==> src/rtl/decode_queue.sv <==
// RV32I decode stage: instructions are decoded on entry and held in a small
// circular buffer so fetch and dispatch can stall independently.
module decode_queue #(
  parameter int DEPTH = 2,
  parameter int XLEN  = 32,
  parameter int OPW   = 6
) (
  input  logic                       clk,
  input  logic                       rst,
  input  logic                       rdy,
  input  logic                       flush_i,
  input  logic                       fetchValid_i,
  output logic                       fetchReady_o,
  input  logic [XLEN-1:0]            fetchData_i,
  input  logic [XLEN-1:0]            fetchPc_i,
  output logic                       decValid_o,
  input  logic                       decReady_i,
  output logic [4:0]                 r1Addr_o,
  output logic [4:0]                 r2Addr_o,
  output logic [4:0]                 rdAddr_o,
  output logic [OPW-1:0]             opCode_o,
  output logic [XLEN-1:0]            Imm_o,
  output logic [XLEN-1:0]            Pc_o,
  output logic                       illegal_o,
  output logic [$clog2(DEPTH):0]     count_o
);

  localparam int PW = $clog2(DEPTH);
  localparam int CW = PW + 1;

  // Internal opcode numbering; 0 is reserved for NOP / illegal.
  localparam logic [OPW-1:0] OP_LUI   = OPW'(1);
  localparam logic [OPW-1:0] OP_AUIPC = OPW'(2);
  localparam logic [OPW-1:0] OP_JAL   = OPW'(3);
  localparam logic [OPW-1:0] OP_JALR  = OPW'(4);
  localparam logic [OPW-1:0] OP_BEQ   = OPW'(5);
  localparam logic [OPW-1:0] OP_BNE   = OPW'(6);
  localparam logic [OPW-1:0] OP_BLT   = OPW'(7);
  localparam logic [OPW-1:0] OP_BGE   = OPW'(8);
  localparam logic [OPW-1:0] OP_BLTU  = OPW'(9);
  localparam logic [OPW-1:0] OP_BGEU  = OPW'(10);
  localparam logic [OPW-1:0] OP_LB    = OPW'(11);
  localparam logic [OPW-1:0] OP_LH    = OPW'(12);
  localparam logic [OPW-1:0] OP_LW    = OPW'(13);
  localparam logic [OPW-1:0] OP_LBU   = OPW'(14);
  localparam logic [OPW-1:0] OP_LHU   = OPW'(15);
  localparam logic [OPW-1:0] OP_SB    = OPW'(16);
  localparam logic [OPW-1:0] OP_SH    = OPW'(17);
  localparam logic [OPW-1:0] OP_SW    = OPW'(18);
  localparam logic [OPW-1:0] OP_ADDI  = OPW'(19);
  localparam logic [OPW-1:0] OP_SLTI  = OPW'(20);
  localparam logic [OPW-1:0] OP_SLTIU = OPW'(21);
  localparam logic [OPW-1:0] OP_XORI  = OPW'(22);
  localparam logic [OPW-1:0] OP_ORI   = OPW'(23);
  localparam logic [OPW-1:0] OP_ANDI  = OPW'(24);
  localparam logic [OPW-1:0] OP_SLLI  = OPW'(25);
  localparam logic [OPW-1:0] OP_SRLI  = OPW'(26);
  localparam logic [OPW-1:0] OP_SRAI  = OPW'(27);
  localparam logic [OPW-1:0] OP_ADD   = OPW'(28);
  localparam logic [OPW-1:0] OP_SUB   = OPW'(29);
  localparam logic [OPW-1:0] OP_SLL   = OPW'(30);
  localparam logic [OPW-1:0] OP_SLT   = OPW'(31);
  localparam logic [OPW-1:0] OP_SLTU  = OPW'(32);
  localparam logic [OPW-1:0] OP_XOR   = OPW'(33);
  localparam logic [OPW-1:0] OP_SRL   = OPW'(34);
  localparam logic [OPW-1:0] OP_SRA   = OPW'(35);
  localparam logic [OPW-1:0] OP_OR    = OPW'(36);
  localparam logic [OPW-1:0] OP_AND   = OPW'(37);

  localparam logic [6:0] F7_ZERO = 7'b0000000;
  localparam logic [6:0] F7_ALT  = 7'b0100000;

  typedef struct packed {
    logic [4:0]      r1;
    logic [4:0]      r2;
    logic [4:0]      rd;
    logic [OPW-1:0]  op;
    logic [XLEN-1:0] imm;
    logic [XLEN-1:0] pc;
    logic            ill;
  } entry_t;

  entry_t          mem [DEPTH];
  entry_t          dec;
  entry_t          head_e;
  logic [PW-1:0]   head;
  logic [PW-1:0]   tail;
  logic [CW-1:0]   count;
  logic            push;
  logic            pop;

  logic signed [XLEN-1:0] imm_i, imm_s, imm_b, imm_j, imm_u;
  logic        [XLEN-1:0] shamt;

  assign imm_i = XLEN'($signed(fetchData_i[31:20]));
  assign imm_s = XLEN'($signed({fetchData_i[31:25], fetchData_i[11:7]}));
  assign imm_b = XLEN'($signed({fetchData_i[31], fetchData_i[7], fetchData_i[30:25],
                                fetchData_i[11:8], 1'b0}));
  assign imm_j = XLEN'($signed({fetchData_i[31], fetchData_i[19:12], fetchData_i[20],
                                fetchData_i[30:21], 1'b0}));
  assign imm_u = XLEN'($signed({fetchData_i[31:12], 12'b0}));
  assign shamt = XLEN'(fetchData_i[24:20]);

  logic [6:0]      opc;
  logic [2:0]      f3;
  logic [6:0]      f7;
  logic            ill;
  logic            use_r1, use_r2, use_rd;
  logic [OPW-1:0]  op;
  logic [XLEN-1:0] imm;

  always_comb begin
    opc    = fetchData_i[6:0];
    f3     = fetchData_i[14:12];
    f7     = fetchData_i[31:25];
    ill    = 1'b0;
    use_r1 = 1'b0;
    use_r2 = 1'b0;
    use_rd = 1'b0;
    op     = '0;
    imm    = '0;
    case (opc)
      7'b0110111: begin op = OP_LUI;   use_rd = 1'b1; imm = imm_u; end
      7'b0010111: begin op = OP_AUIPC; use_rd = 1'b1; imm = imm_u; end
      7'b1101111: begin op = OP_JAL;   use_rd = 1'b1; imm = imm_j; end
      7'b1100111: begin op = OP_JALR;  use_r1 = 1'b1; use_rd = 1'b1; imm = imm_i; end
      7'b1100011: begin
        use_r1 = 1'b1; use_r2 = 1'b1; imm = imm_b;
        case (f3)
          3'b000:  op = OP_BEQ;
          3'b001:  op = OP_BNE;
          3'b100:  op = OP_BLT;
          3'b101:  op = OP_BGE;
          3'b110:  op = OP_BLTU;
          3'b111:  op = OP_BGEU;
          default: ill = 1'b1;
        endcase
      end
      7'b0000011: begin
        use_r1 = 1'b1; use_rd = 1'b1; imm = imm_i;
        case (f3)
          3'b000:  op = OP_LB;
          3'b001:  op = OP_LH;
          3'b010:  op = OP_LW;
          3'b100:  op = OP_LBU;
          3'b101:  op = OP_LHU;
          default: ill = 1'b1;
        endcase
      end
      7'b0100011: begin
        use_r1 = 1'b1; use_r2 = 1'b1; imm = imm_s;
        case (f3)
          3'b000:  op = OP_SB;
          3'b001:  op = OP_SH;
          3'b010:  op = OP_SW;
          default: ill = 1'b1;
        endcase
      end
      7'b0010011: begin
        use_r1 = 1'b1; use_rd = 1'b1; imm = imm_i;
        case (f3)
          3'b000: op = OP_ADDI;
          3'b010: op = OP_SLTI;
          3'b011: op = OP_SLTIU;
          3'b100: op = OP_XORI;
          3'b110: op = OP_ORI;
          3'b111: op = OP_ANDI;
          3'b001: begin
            imm = shamt;
            if (f7 == F7_ZERO) op = OP_SLLI;
            else               ill = 1'b1;
          end
          default: begin
            imm = shamt;
            if      (f7 == F7_ZERO) op = OP_SRLI;
            else if (f7 == F7_ALT)  op = OP_SRAI;
            else                    ill = 1'b1;
          end
        endcase
      end
      7'b0110011: begin
        use_r1 = 1'b1; use_r2 = 1'b1; use_rd = 1'b1;
        // Only ADD/SUB and SRL/SRA have an alternate funct7; everything else needs zero.
        case (f3)
          3'b000: begin
            if      (f7 == F7_ZERO) op = OP_ADD;
            else if (f7 == F7_ALT)  op = OP_SUB;
            else                    ill = 1'b1;
          end
          3'b101: begin
            if      (f7 == F7_ZERO) op = OP_SRL;
            else if (f7 == F7_ALT)  op = OP_SRA;
            else                    ill = 1'b1;
          end
          default: begin
            if (f7 != F7_ZERO) ill = 1'b1;
            case (f3)
              3'b001:  op = OP_SLL;
              3'b010:  op = OP_SLT;
              3'b011:  op = OP_SLTU;
              3'b100:  op = OP_XOR;
              3'b110:  op = OP_OR;
              default: op = OP_AND;
            endcase
          end
        endcase
      end
      default: ill = 1'b1;
    endcase

    dec    = '0;
    dec.pc = fetchPc_i;
    if (ill) begin
      dec.ill = 1'b1;
    end else begin
      dec.op  = op;
      dec.imm = imm;
      dec.r1  = use_r1 ? fetchData_i[19:15] : 5'd0;
      dec.r2  = use_r2 ? fetchData_i[24:20] : 5'd0;
      dec.rd  = use_rd ? fetchData_i[11:7]  : 5'd0;
    end
  end

  assign fetchReady_o = (count < CW'(DEPTH));
  assign decValid_o   = (count != '0);
  assign push = rdy & fetchValid_i & fetchReady_o & ~flush_i;
  assign pop  = rdy & decValid_o & decReady_i & ~flush_i;

  always_ff @(posedge clk or negedge rst) begin
    if (!rst) begin
      head  <= '0;
      tail  <= '0;
      count <= '0;
    end else if (rdy) begin
      if (flush_i) begin
        head  <= '0;
        tail  <= '0;
        count <= '0;
      end else begin
        if (push) tail <= tail + PW'(1);
        if (pop)  head <= head + PW'(1);
        case ({push, pop})
          2'b10:   count <= count + CW'(1);
          2'b01:   count <= count - CW'(1);
          default: count <= count;
        endcase
      end
    end
  end

  // Entry storage needs no reset: the head view is masked whenever the queue is empty.
  always_ff @(posedge clk) begin
    if (push) mem[tail] <= dec;
  end

  assign head_e    = decValid_o ? mem[head] : '0;
  assign r1Addr_o  = head_e.r1;
  assign r2Addr_o  = head_e.r2;
  assign rdAddr_o  = head_e.rd;
  assign opCode_o  = head_e.op;
  assign Imm_o     = head_e.imm;
  assign Pc_o      = head_e.pc;
  assign illegal_o = head_e.ill;
  assign count_o   = count;

endmodule

==> config.mk <==
export PLATFORM = ihp-sg13g2
export DESIGN_NAME = decode_queue
export DESIGN_NICKNAME = d
export VERILOG_FILES = /design/src/rtl/decode_queue.sv
export SDC_FILE = /design/constraint.sdc
export NUM_CORES = 1
export LEC_CHECK = 0
export ABC_AREA = 1
export BUFFER_PORTS_ARGS = -buffer_cell sg13g2_buf_2
export CAP_MARGIN = 20
export CORE_MARGIN = 18
export CORE_UTILIZATION = 45
export DETAILED_ROUTE_END_ITERATION = 6
export PLACE_DENSITY = 0.67
export SETUP_SLACK_MARGIN = 0.05
export SLEW_MARGIN = 20
export SYNTH_ARGS = -nofsm -noshare
export SYNTH_HDL_FRONTEND = slang
export SYNTH_SLANG_ARGS = --single-unit
==> constraint.sdc <==
create_clock -name clk -period 2.6 [get_ports clk]
set_input_delay 0.13 -clock clk [delete_from_list [all_inputs] [get_ports clk]]
set_output_delay 0.13 -clock clk [all_outputs]
set_load 0.005 [all_outputs]
# Word level (Yosys, flattened, before mapping)
# Memories as Yosys holds them, arrays and structs flattened.
# Cells that the tools add are included.
# word_totals
n_memories	1
ramBits	172
mem_bits_ro	0
latch_bits	0
register_bits	4
elab_cells	99
output_inout_bits	90
# classes
muxes	43
reduce_logical	21
n_shift	0
multipliers	0
bitwise_logic	7
div	0
eq_ne	19
magnitude_cmp	1
addsub	4
# mem_list
memory	words	width	read_ports	rd_clocked_by_memory_dff	write_ports	line	text
mem	2	86	1	0	1	83	entry_t mem [DEPTH];
# ops
op	count
$pmux 32 s6	1
$mux 86	1
$pmux 6 s9	1
$mux 53	1
$mux 5	8
$pmux 5 s7	1
$mux 32	1
$pmux 6 s5	1
$eq 7x6->1 const B	4
$pmux 4 s6	1
$eq 7x7->1 const B	3
$pmux 4 s5	1
$mux 1	18
$reduce_or 6->1	3
$pmux 5 s3	1
$eq 7x5->1 const B	2
$eq 3x3->1 const B	4
$mux 6	2
$pmux 6 s2	1
$eq 7x2->1 const B	1
$logic_not 7->1	1
$reduce_bool 7->1	1
$reduce_or 7->1	1
$and 1x1->1	6
other kinds (21)	30

# Longest topological paths before layout
# Gate-level depths: netlist of the first run.
# depth
depth_word	7
depth_mapped	14

# Least setup slack after synthesis of the first run
# No wires, ideal clock.
# synth_timing
kind	input port to flip-flop
start	input port fetchData_i[13]
end	memory mem[1][71] in the netlist's numbering
stages	12
required_time_ns	2.476
slack_ns	1.280
arrival_time_ns	1.196
n_path_buf	3
setup_time_ns	0.124
path_cell_list	buf_4 -> nor2_2 -> inv_2 -> o21ai_1 -> nand2_1 -> a21oi_1 -> nand3_1 -> nor2_2 -> buf_8 -> buf_4 -> nand3_1 -> a21oi_1
# synth_via
elab_chain_cells	5
elab_cells_between_ends	20
# synth_rtl
element	line	text
start, declared	14	input logic [XLEN-1:0] fetchData_i,
$eq 3x3->1, or another cell as far along	129, 161	
$reduce_or 6->1 (no line), or another cell as far along	n/a	
$pmux 1 s2, or another cell as far along	161	case (f3)
$pmux 1 s6 *	122	case (opc)
$mux 53 *	213	if (ill) begin
end, declared	83	
# Mark *: on every way between the ends. The rest lies on a longest branch, timed or not.

# Final worst setup path of the first run
# layout_timing
start	input port fetchData_i[31]
end	memory mem[1][62] in the netlist's numbering
# layout_via
elab_chain_cells	6
elab_cells_between_ends	13
# layout_rtl
element	line	text
$eq 7x6->1	176, 187, 192	
$mux 1	176, 187, 192	
$mux 1	175	if (f7 == F7_ZERO) op = OP_SRLI;
$pmux 1 s2 / $mux 1 (equally long branches)	n/a	
$pmux 1 s6	122	
$mux 53 *	213	
# Marks and branches as above.

==> flow_summary.toml, run 1 <==
[run_status]
failed_checks = "max-fanout violations"
status = "finished, violations left"

[route]
wl_metal4_um = 839
vias = 8251
ant_nets = 0
via_per_inst = 5.32
drtIter0Drc = 351
wl_metal3_um = 16800
drc = 0
wl_per_cell_um = 23.3
finalWirelength_um = 36100
metal2Wirelength_um = 18400
dr.pass1.iters = 4

[final_layout]
n_antenna_cell = 0
final_core_util_pct = 60.1
syn_to_final_growth_pct = 31.1
fin_cells = 1550
layout.nets = 1606
nFillCells = 1948
drive_gt1_share_pct = 14.5

[logic_synthesis]
synth_xor_area_share_pct = 0.175
synth_compound_area_share_pct = 18.4
ys_ff_latch = 176
yosys_warnings = 1
synth_comb_area_leader = "compound AO/OA/AOI/OAI gates"
synthMuxAreaShare_pct = 5.15
synthSimpleGateAreaFrac_pct = 15.6
yosysTopAreaCell = "dfrbpq_1"
syn_inst = 1081
syn_avg_cell_area_um2 = 15.3
synth_top_area_share_pct = 52.1
ys_types = 28
yosysSeqAreaShare_pct = 52.1
synthFlopType = "dfrbpq_1"
yosys-top-cells-area = "dfrbpq_1, o21ai_1, nand2_1"
syn-cell-area_um2 = 16500

[timing]
hold_ws_ps = 23.1
worstMarginPinSlew_ps = 450
fin_crit_sh_pct = 74.9
slew_violations = 0
fanout_violations = 1
relSlewSlack_pct = 82.0
rsz0062_at_grt = "false"
finalSetupViolations = 0
fmax_ghz = 0.514
period_needed_ps = 1950
setup_tns_ps = 0
hold_violations = 0
setup_slack_ps = 653
skew_ps = 2.62

[die]
core.rowCount = 50
tap-cell-count = 0
core_um2 = 36100
ios = 160
die_h_um = 228
die-area_um2 = 51900
die_w_um = 228
initial_core_util_pct = 45.8

[critical_path]
crit_path_max_incr_delay_ps = 360
end_kind = "register"
cp_data_arrival_time_ps = 2180
reg2reg_from = "count_o[1]$_DFFE_PN0P_"
timing.rr.end = "mem[0][40]$_DFFE_PP_"
cp_common_cell = "buf_1"
startpoint_type = "input pin"
rr_worst_depth = 9
cp_max_fo = 8
crit_type = "input pin to register"
required_ps = 2840
reg2reg_slack_ps = 820
path_cells = "dlygate4sd3_1 -> buf_2 -> inv_1 -> nand2_1 -> nor3_1 -> nor2_1 -> a21oi_1 -> nand3_1 -> nor2_2 -> buf_1 -> buf_1 -> buf_1 -> o21ai_1 -> o21ai_1"
cpMaxStageDelayCell = "dlygate4sd3_1"

[clocking]
clkTransAtPathRegs_ps = 30
cts-root-buf = "buf_8"
h-tree-depth = 5
cts_setup_buffers = 0
numCtsBuffers = 49
cts_tree = "done"
clock_path_buffers = 3
cts_sinks = 176
insertion_delay_ps = 370

[global_route]
grt_pass1_wl_um = 56200
antenna_found_initial = 0
grt_pass1_vias = 8623
grt_use_total_pct = 9.28
grt_max_degree = 17
grt_overflow = 0

[power]
power_leakage_nw = 1030
powerDensity_nw_per_um2 = 480
irDropWorstVdd_mv = 9.17

[min_path]
hold_path_startpoint = "fetchData_i[22]"
min_delay_path_depth = 3
hold_path_end = "mem[1][78]$_DFFE_PP_"
hold_path.class = "input pin to register"

[place]
dp_cells = 1440
dp_slack_ps = 653
gp_congestion = 0.520
dp_hpwl_um = 28300
numPortBuffers = 159

[flow_run]
cap_violations = 0
[flip-flops by register name, summed over array words and instances (netlist names)]
name / count
tail: 1
head: 1
count_o: 2
mem: 172
[placed cells by master, fill, tap and decap left out, types with 33 or more instances in the layout]
master	instances
nor2_1	115
inv_1	148
a21oi_1	107
tiehi	172
nand2_1	139
nand3_1	40
buf_8	33
dlygate4sd3_1	45
mux2_1	47
o21ai_1	147
buf_1	107
buf_2	163
dfrbpq_1	176
a221oi_1	38
[synth_stat cells (2+ instances only)]
master,number
a21o_1,12
a21oi_1,107
a221oi_1,38
a22oi_1,3
buf_1,71
buf_2,5
buf_4,3
buf_8,3
dfrbpq_1,176
inv_1,132
inv_2,3
mux2_1,47
nand2_1,139
nand2_2,5
nand3_1,40
nand4_1,2
nor2_1,115
nor2_2,3
nor2b_1,4
nor3_1,18
o21ai_1,147
xnor2_1,2
[stage by stage]
stage,cell area (um^2),total power [mW]
6_report,21700,10.4
5_1_grt,21700,11.0
4_1_cts,21700,10.5
3_5_place_dp,19400,7.71
3_3_place_gp,19400,7.65
2_1_floorplan,17800,6.57
[worst max-delay path: cells and delay by family]
kind	cells	cell delay [ps]
buffers and inverters	6	1060
AND/OR/NAND/NOR	5	670
AO/OA/AOI/OAI	3	310
[where the power goes]
part           internal [mW]  switching, mW  total (mW)
Combinational           1.09           1.36        2.46
Sequential              4.97          0.259        5.23
Clock                   1.84          0.889        2.73
[repair_timing]
item                                   CTS  global route
endpoints found under the hold margin   92             0
hold buffers                            45             0
resized for setup                        0             0
[cell families (layout without fill, tap and decap cells)]
kind of cell	count (synthesis)	after routing
AOI/OAI and AO/OA	307	307
xor gates and xnor gates	2	2
buffers and inverters	217	515
DFF	176	176
muxes	47	47
other	1	172
and+or+nand+nor	331	331
[area by class of cell]
type                            count  area (um^2)  area share, %
Timing Repair Buffer              315         2990           13.8
Clock inverter                     16         87.1          0.402
Multi-Input combinational cell    687         6500           30.0
Tie cell                          172         1250           5.75
Sequential cell                   176         8620           39.7
Clock buffer                       49         1500           6.93
Inverter                          135          740           3.41
[layer usage]
metal / vias up / share of wire, % / track usage [%]
Metal5: - / 0.022 / 0
Metal4: 2 / 2.3 / 0.254
Metal3: 128 / 47 / 15.4
Metal2: 3633 / 51 / 22.1
Metal1: 4488 / - / -
[worst max-delay path by stage]
stage                           end       startpoint
2_1_floorplan  mem[1][71]$_DFFE_PP_  fetchData_i[13]
3_3_place_gp   mem[0][45]$_DFFE_PP_  fetchData_i[27]
3_5_place_dp   mem[1][45]$_DFFE_PP_   fetchData_i[1]
4_1_cts        mem[1][45]$_DFFE_PP_  fetchData_i[31]
5_1_grt        mem[1][45]$_DFFE_PP_  fetchData_i[31]
6_report       mem[1][62]$_DFFE_PP_  fetchData_i[31]
Power figures use the tool's default switching activity.
==> run 2: changes to the inputs <==
==> constraint.sdc (replaced) <==
create_clock -name clk -period 2 [get_ports clk]
set_input_delay 0.1 -clock clk [delete_from_list [all_inputs] [get_ports clk]]
set_output_delay 0.1 -clock clk [all_outputs]
set_load 0.005 [all_outputs]
==> run 2 against run 1 <==
- the flow still finishes with violations (max-fanout violations)
- final cell count rose by 1.0%
- clock skew rose by 4.2 ps
- critical endpoint is now mem[1][50]$_DFFE_PP_
- largest power group unchanged
- register-to-register slack got worse by 490 ps
- count of clock-buffer cells in the layout did not move
- highest routed layer is now Metal4
- global-route usage rose by 0.15 points
==> flow_summary.toml, run 2 (synthesized netlist as in run 1, its figures left out) <==
[critical_path]
crit_path_max_incr_delay_ps = 360
critical_path_buf_inv_count = 5
timing.rr.end = "mem[1][65]$_DFFE_PP_"
rr_worst_depth = 9
reg2reg_from = "count_o[1]$_DFFE_PN0P_"
cpMaxStageDelayCell = "dlygate4sd3_1"
cpLargestDelayFamily = "buffers and inverters"
cp_common_cell = "nand2_1"
end_kind = "register"
startpoint_type = "input pin"
required_ps = 2240
reg2reg_slack_ps = 330
cp_data_arrival_time_ps = 1990
path_cells = "dlygate4sd3_1 -> buf_2 -> inv_1 -> nand2_1 -> nor3_1 -> nand2_1 -> a21oi_1 -> nand3_1 -> nor2_2 -> buf_1 -> buf_1 -> nand3_1 -> nand2_1 -> nand2_1 -> o21ai_1"
crit_type = "input pin to register"
cp_max_fo = 8

[final_layout]
multi_input_area_um2 = 6510
n_antenna_cell = 0
syn_to_final_growth_pct = 32.3
drive_gt1_share_pct = 14.6
seq_area_um2 = 8620
largest_reg_flops = 172
top_register = "mem"
fin_area_um2 = 21900
layout.nets = 1622
nFillCells = 1900
final_common_cell = "dfrbpq_1"
most-common-layout-cells = "dfrbpq_1, tiehi, buf_2"

[route]
vias = 8309
ant_nets = 0
wl_per_cell_um = 23.7
drc = 0
drtIter0Drc = 347
wl_metal3_um = 16800
via_per_inst = 5.31
wl_metal4_um = 687
dr.pass1.iters = 4
finalWirelength_um = 37100
metal2Wirelength_um = 19500

[global_route]
antenna_found_initial = 0
grt_pass1_vias = 8665
grt_use_total_pct = 9.43
grt_overflow = 0
grt_max_degree = 17
grt_pass1_wl_um = 57200

[die]
core_um2 = 36100
die_h_um = 228
initial_core_util_pct = 45.8
core.rowCount = 50
tap-cell-count = 0
die-area_um2 = 51900
die_w_um = 228
ios = 160

[run_status]
status = "finished, violations left"
failed_checks = "max-fanout violations"

[timing]
period_needed_ps = 1750
fanout_violations = 1
fin_crit_sh_pct = 87.6
hold_violations = 0
skew_ps = 6.79
fmax_ghz = 0.571
rsz0062_at_grt = "false"
slew_violations = 0
finalSetupViolations = 0
hold_ws_ps = 27.1
relSlewSlack_pct = 84.4
worstMarginPinSlew_ps = 392
setup_tns_ps = 0

[clocking]
cts_tree = "done"
insertion_delay_ps = 370
h-tree-depth = 5
clkTransAtPathRegs_ps = 30
cts_sinks = 176
clock_path_buffers = 3
numCtsBuffers = 49
cts-root-buf = "buf_8"

[place]
place_area_um2 = 19400
gp_congestion = 0.518
dp_hpwl_um = 29000
numPortBuffers = 159

[min_path]
hold_path.class = "input pin to register"
min_delay_path_depth = 5
hold_path_startpoint = "fetchData_i[29]"
hold_path_end = "mem[0][42]$_DFFE_PP_"

[power]
total_power_mw = 13.7
powerDensity_nw_per_um2 = 624
irDropWorstVdd_mv = 19.9
power_leakage_nw = 1030

[flow_run]
cap_violations = 0
[run 2: cell count changes in the layout (fill, tap and decap cells not counted)]
cell | before | now
buf_2 | 163 | 165
nor3_2 | 1 | 2
buf_1 | 107 | 113
buf_4 | 0 | 1
dlygate4sd3_1 | 45 | 52
nor3_1 | 18 | 17
[run 2: per-stage QoR]
step                      setup slack, ps  util, %  instances
after global routing                 64.0     60.6       1566
after floorplan                       710        -       1252
after global placement                315     53.8       1449
after CTS                             205     60.6       1566
final                                 249     60.6       1566
after detailed placement              210     53.8       1449
[run 2: how the worst max path moves through the flow]
stage,startpoint,endpoint,cells after the start
finish,fetchData_i[31],mem[1][50]$_DFFE_PP_,15
global route,fetchData_i[31],mem[1][50]$_DFFE_PP_,15
detailed placement,fetchData_i[27],mem[1][50]$_DFFE_PP_,14
CTS,count_o[1]$_DFFE_PN0P_,rdAddr_o[2],7
global placement,count_o[1]$_DFFE_PN0P_,mem[1][59]$_DFFE_PP_,8
floorplan,fetchData_i[13],mem[1][71]$_DFFE_PP_,12
[run 2: metal layers]
layer	GRT usage [%]	share of wire, %
Metal5	0	0
Metal4	0.0507	1.9
Metal3	15.5	45
Metal2	22.9	53
[run 2: layout make-up]
class / instances / area share, %
repair buffers: 331 / 14.5
clock inverters: 16 / 0.398
tie cells: 172 / 5.70
multi-input cells: 687 / 29.7
inverters: 135 / 3.38
clock buffers: 49 / 6.87
flip-flops and latches: 176 / 39.4
[run 2: where the power goes]
| group | switching, mW | internal, mW | total, mW |
|---|---|---|---|
| registers | 0.344 | 6.46 | 6.81 |
| clock network | 1.19 | 2.40 | 3.59 |
| logic | 1.82 | 1.44 | 3.26 |
[run 2: repair_timing]
item                                   CTS  global route
hold buffers                            52             0
setup endpoints to repair                0             6
endpoints found under the hold margin  101             0
setup buffers                            0             0
resized for setup                        0             1
[run 2: worst min-delay path: stages]
cell	delay [ps]
buf_2	70
inv_1	50
nor3_1	70
nand2_1	40
o21ai_1	40
==> run 3: changes to the inputs <==
--- a/config.mk
+++ b/config.mk
@@ -9,9 +9,9 @@
 export BUFFER_PORTS_ARGS = -buffer_cell sg13g2_buf_2
 export CAP_MARGIN = 20
 export CORE_MARGIN = 18
-export CORE_UTILIZATION = 45
+export CORE_UTILIZATION = 57
 export DETAILED_ROUTE_END_ITERATION = 6
-export PLACE_DENSITY = 0.67
+export PLACE_DENSITY = 0.82
 export SETUP_SLACK_MARGIN = 0.05
 export SLEW_MARGIN = 20
 export SYNTH_ARGS = -nofsm -noshare
==> constraint.sdc (replaced) <==
create_clock -name clk -period 1.7 [get_ports clk]
set_input_delay 0.085 -clock clk [delete_from_list [all_inputs] [get_ports clk]]
set_output_delay 0.085 -clock clk [all_outputs]
set_load 0.005 [all_outputs]
==> run 3 against run 2 <==
- the flow still finishes with violations (max-fanout violations)
- final cell count rose by 1.2%
- non-clock buffer count grew 19
- cell area is 1.1% higher
- critical endpoint is now mem[0][42]$_DFFE_PP_
- largest cell class unchanged
==> flow_summary.toml, run 3 (synthesized netlist as in run 1, its figures left out) <==
[timing]
period_needed_ps = 1590
hold_ws_ps = 48.4
slew_violations = 0
skew_ps = 7.94
fmax_ghz = 0.630
fanout_violations = 1
setup_slack_ps = 112
hold_violations = 0
relSlewSlack_pct = 89.3
fin_crit_sh_pct = 93.4
finalSetupViolations = 0
worstMarginPinSlew_ps = 269

[clocking]
numCtsBuffers = 49
clkTransAtPathRegs_ps = 30
cts-root-buf = "buf_8"
cts_tree = "done"
cts_sinks = 176
h-tree-depth = 5
insertion_delay_ps = 370
clock_path_buffers = 3

[route]
wl_metal3_um = 16700
dr.pass1.iters = 5
wl_per_cell_um = 25.2
drtIter0Drc = 642
finalWirelength_um = 39900
drc = 0
via_per_inst = 5.75
wl_metal4_um = 2470
metal2Wirelength_um = 20700
ant_nets = 0
vias = 9114

[final_layout]
largest_reg_flops = 172
syn_to_final_growth_pct = 33.8
layout.nets = 1641
most-common-layout-cells = "buf_2, dfrbpq_1, tiehi"
fin_cells = 1585
top_register = "mem"
fin_area_um2 = 22100
final_common_cell = "buf_2"
n_antenna_cell = 0
final_core_util_pct = 78.3
nFillCells = 1130
drive_gt1_share_pct = 15.6

[critical_path]
rr_worst_depth = 7
cpMaxStageDelayCell = "dlygate4sd3_1"
cp_common_cell = "nand2_1"
cp_data_arrival_time_ps = 1810
crit_path_max_incr_delay_ps = 360
path_cells = "dlygate4sd3_1 -> buf_2 -> inv_1 -> nand2_1 -> nor3_1 -> nand2_1 -> a21oi_1 -> nand3_1 -> nor2_2 -> buf_8 -> inv_2 -> nor3_1 -> nand2_1 -> o21ai_1"
end_kind = "register"
crit_type = "input pin to register"
cp_max_fo = 8
required_ps = 1920
startpoint_type = "input pin"

[power]
power_leakage_nw = 555
irDropWorstVdd_mv = 16.4
powerDensity_nw_per_um2 = 738

[global_route]
grt_use_total_pct = 12.4
grt_max_degree = 17
antenna_found_initial = 0
grt_pass1_vias = 9110
grt_overflow = 0
grt_pass1_wl_um = 61600

[die]
initial_core_util_pct = 58.5
die_w_um = 206
core_um2 = 28300
core.rowCount = 44
die_h_um = 206
ios = 160
die-area_um2 = 42600
tap-cell-count = 0

[min_path]
min_delay_path_depth = 5
hold_path.class = "input pin to register"

[run_status]
status = "finished, violations left"
failed_checks = "max-fanout violations"

[place]
gp_congestion = 0.525
dp_hpwl_um = 27900
numPortBuffers = 159
dp_slack_ps = 48.2
place_area_um2 = 19600
dp_cells = 1462

[flow_run]
cap_violations = 0
## run 3: cell types whose count changed in the layout (fill, tap and decap cells not counted)
cell,change
dfrbpq_2,+1
buf_4,+2
inv_1,-2
inv_2,+2
buf_8,+2
nand2_2,+1
dfrbpq_1,-1
nand2_1,-1
buf_2,+11
dlygate4sd3_1,+4
## run 3: critical path, delay by kind of cell
family	cells	cell delay, ps
buffers and inverters	5	690
AO/OA/AOI/OAI	2	160
AND/OR/NAND/NOR	7	890
## run 3: area by class of cell
| type | count | area, um^2 | share of cell area, % |
|---|---|---|---|
| Clock inverter | 16 | 87.1 | 0.393 |
| Inverter | 135 | 744 | 3.36 |
| Sequential cell | 176 | 8620 | 39.0 |
| Timing Repair Buffer | 350 | 3420 | 15.5 |
| Multi-Input combinational cell | 687 | 6510 | 29.4 |
| Tie cell | 172 | 1250 | 5.64 |
| Clock buffer | 49 | 1500 | 6.79 |
## run 3: metrics by stage
| step | power (mW) | TNS, ps |
|---|---|---|
| global placement | 11.7 | 0 |
| detailed placement | 11.8 | 0 |
| CTS | 16.2 | 0 |
| global route | 17.1 | -13.7 |
| floorplan | 10.0 | 0 |
| finish | 16.3 | 0 |
## run 3: power breakdown
group	switching (mW)	internal (mW)
Sequential	0.462	7.61
Combinational	2.32	1.75
Clock	1.39	2.82
Total	4.17	12.2
## run 3: worst paths after layout
check,from,endpoint,slack (ps)
worst max-delay path,fetchData_i[31],mem[0][42]$_DFFE_PP_,110
worst min-delay path,fetchData_i[30],mem[0][43]$_DFFE_PP_,50
worst max register to register,count_o[1]$_DFFE_PN0P_,mem[0][20]$_DFFE_PP_,250
worst min register to register,mem[1][55]$_DFFE_PP_,mem[1][55]$_DFFE_PP_,290
max in group asynchronous,rst,tail$_DFFE_PN0P_,1360
min in group asynchronous,rst,count_o[1]$_DFFE_PN0P_,310
## run 3: timing repair
action                                 CTS  global route
hold buffers                            56             0
pin swaps                                0             3
setup buffers                            0             2
endpoints found under the hold margin  108             0
gates resized for setup                  3            12
setup endpoints to repair                6           115
## run 3: routing by layer
metal	up-vias	part of all wire [%]	track usage, %
Metal1	4564	-	-
Metal5	-	0.17	0
Metal2	4141	52	32.2
Metal4	9	6.2	0.879
Metal3	400	42	18.3
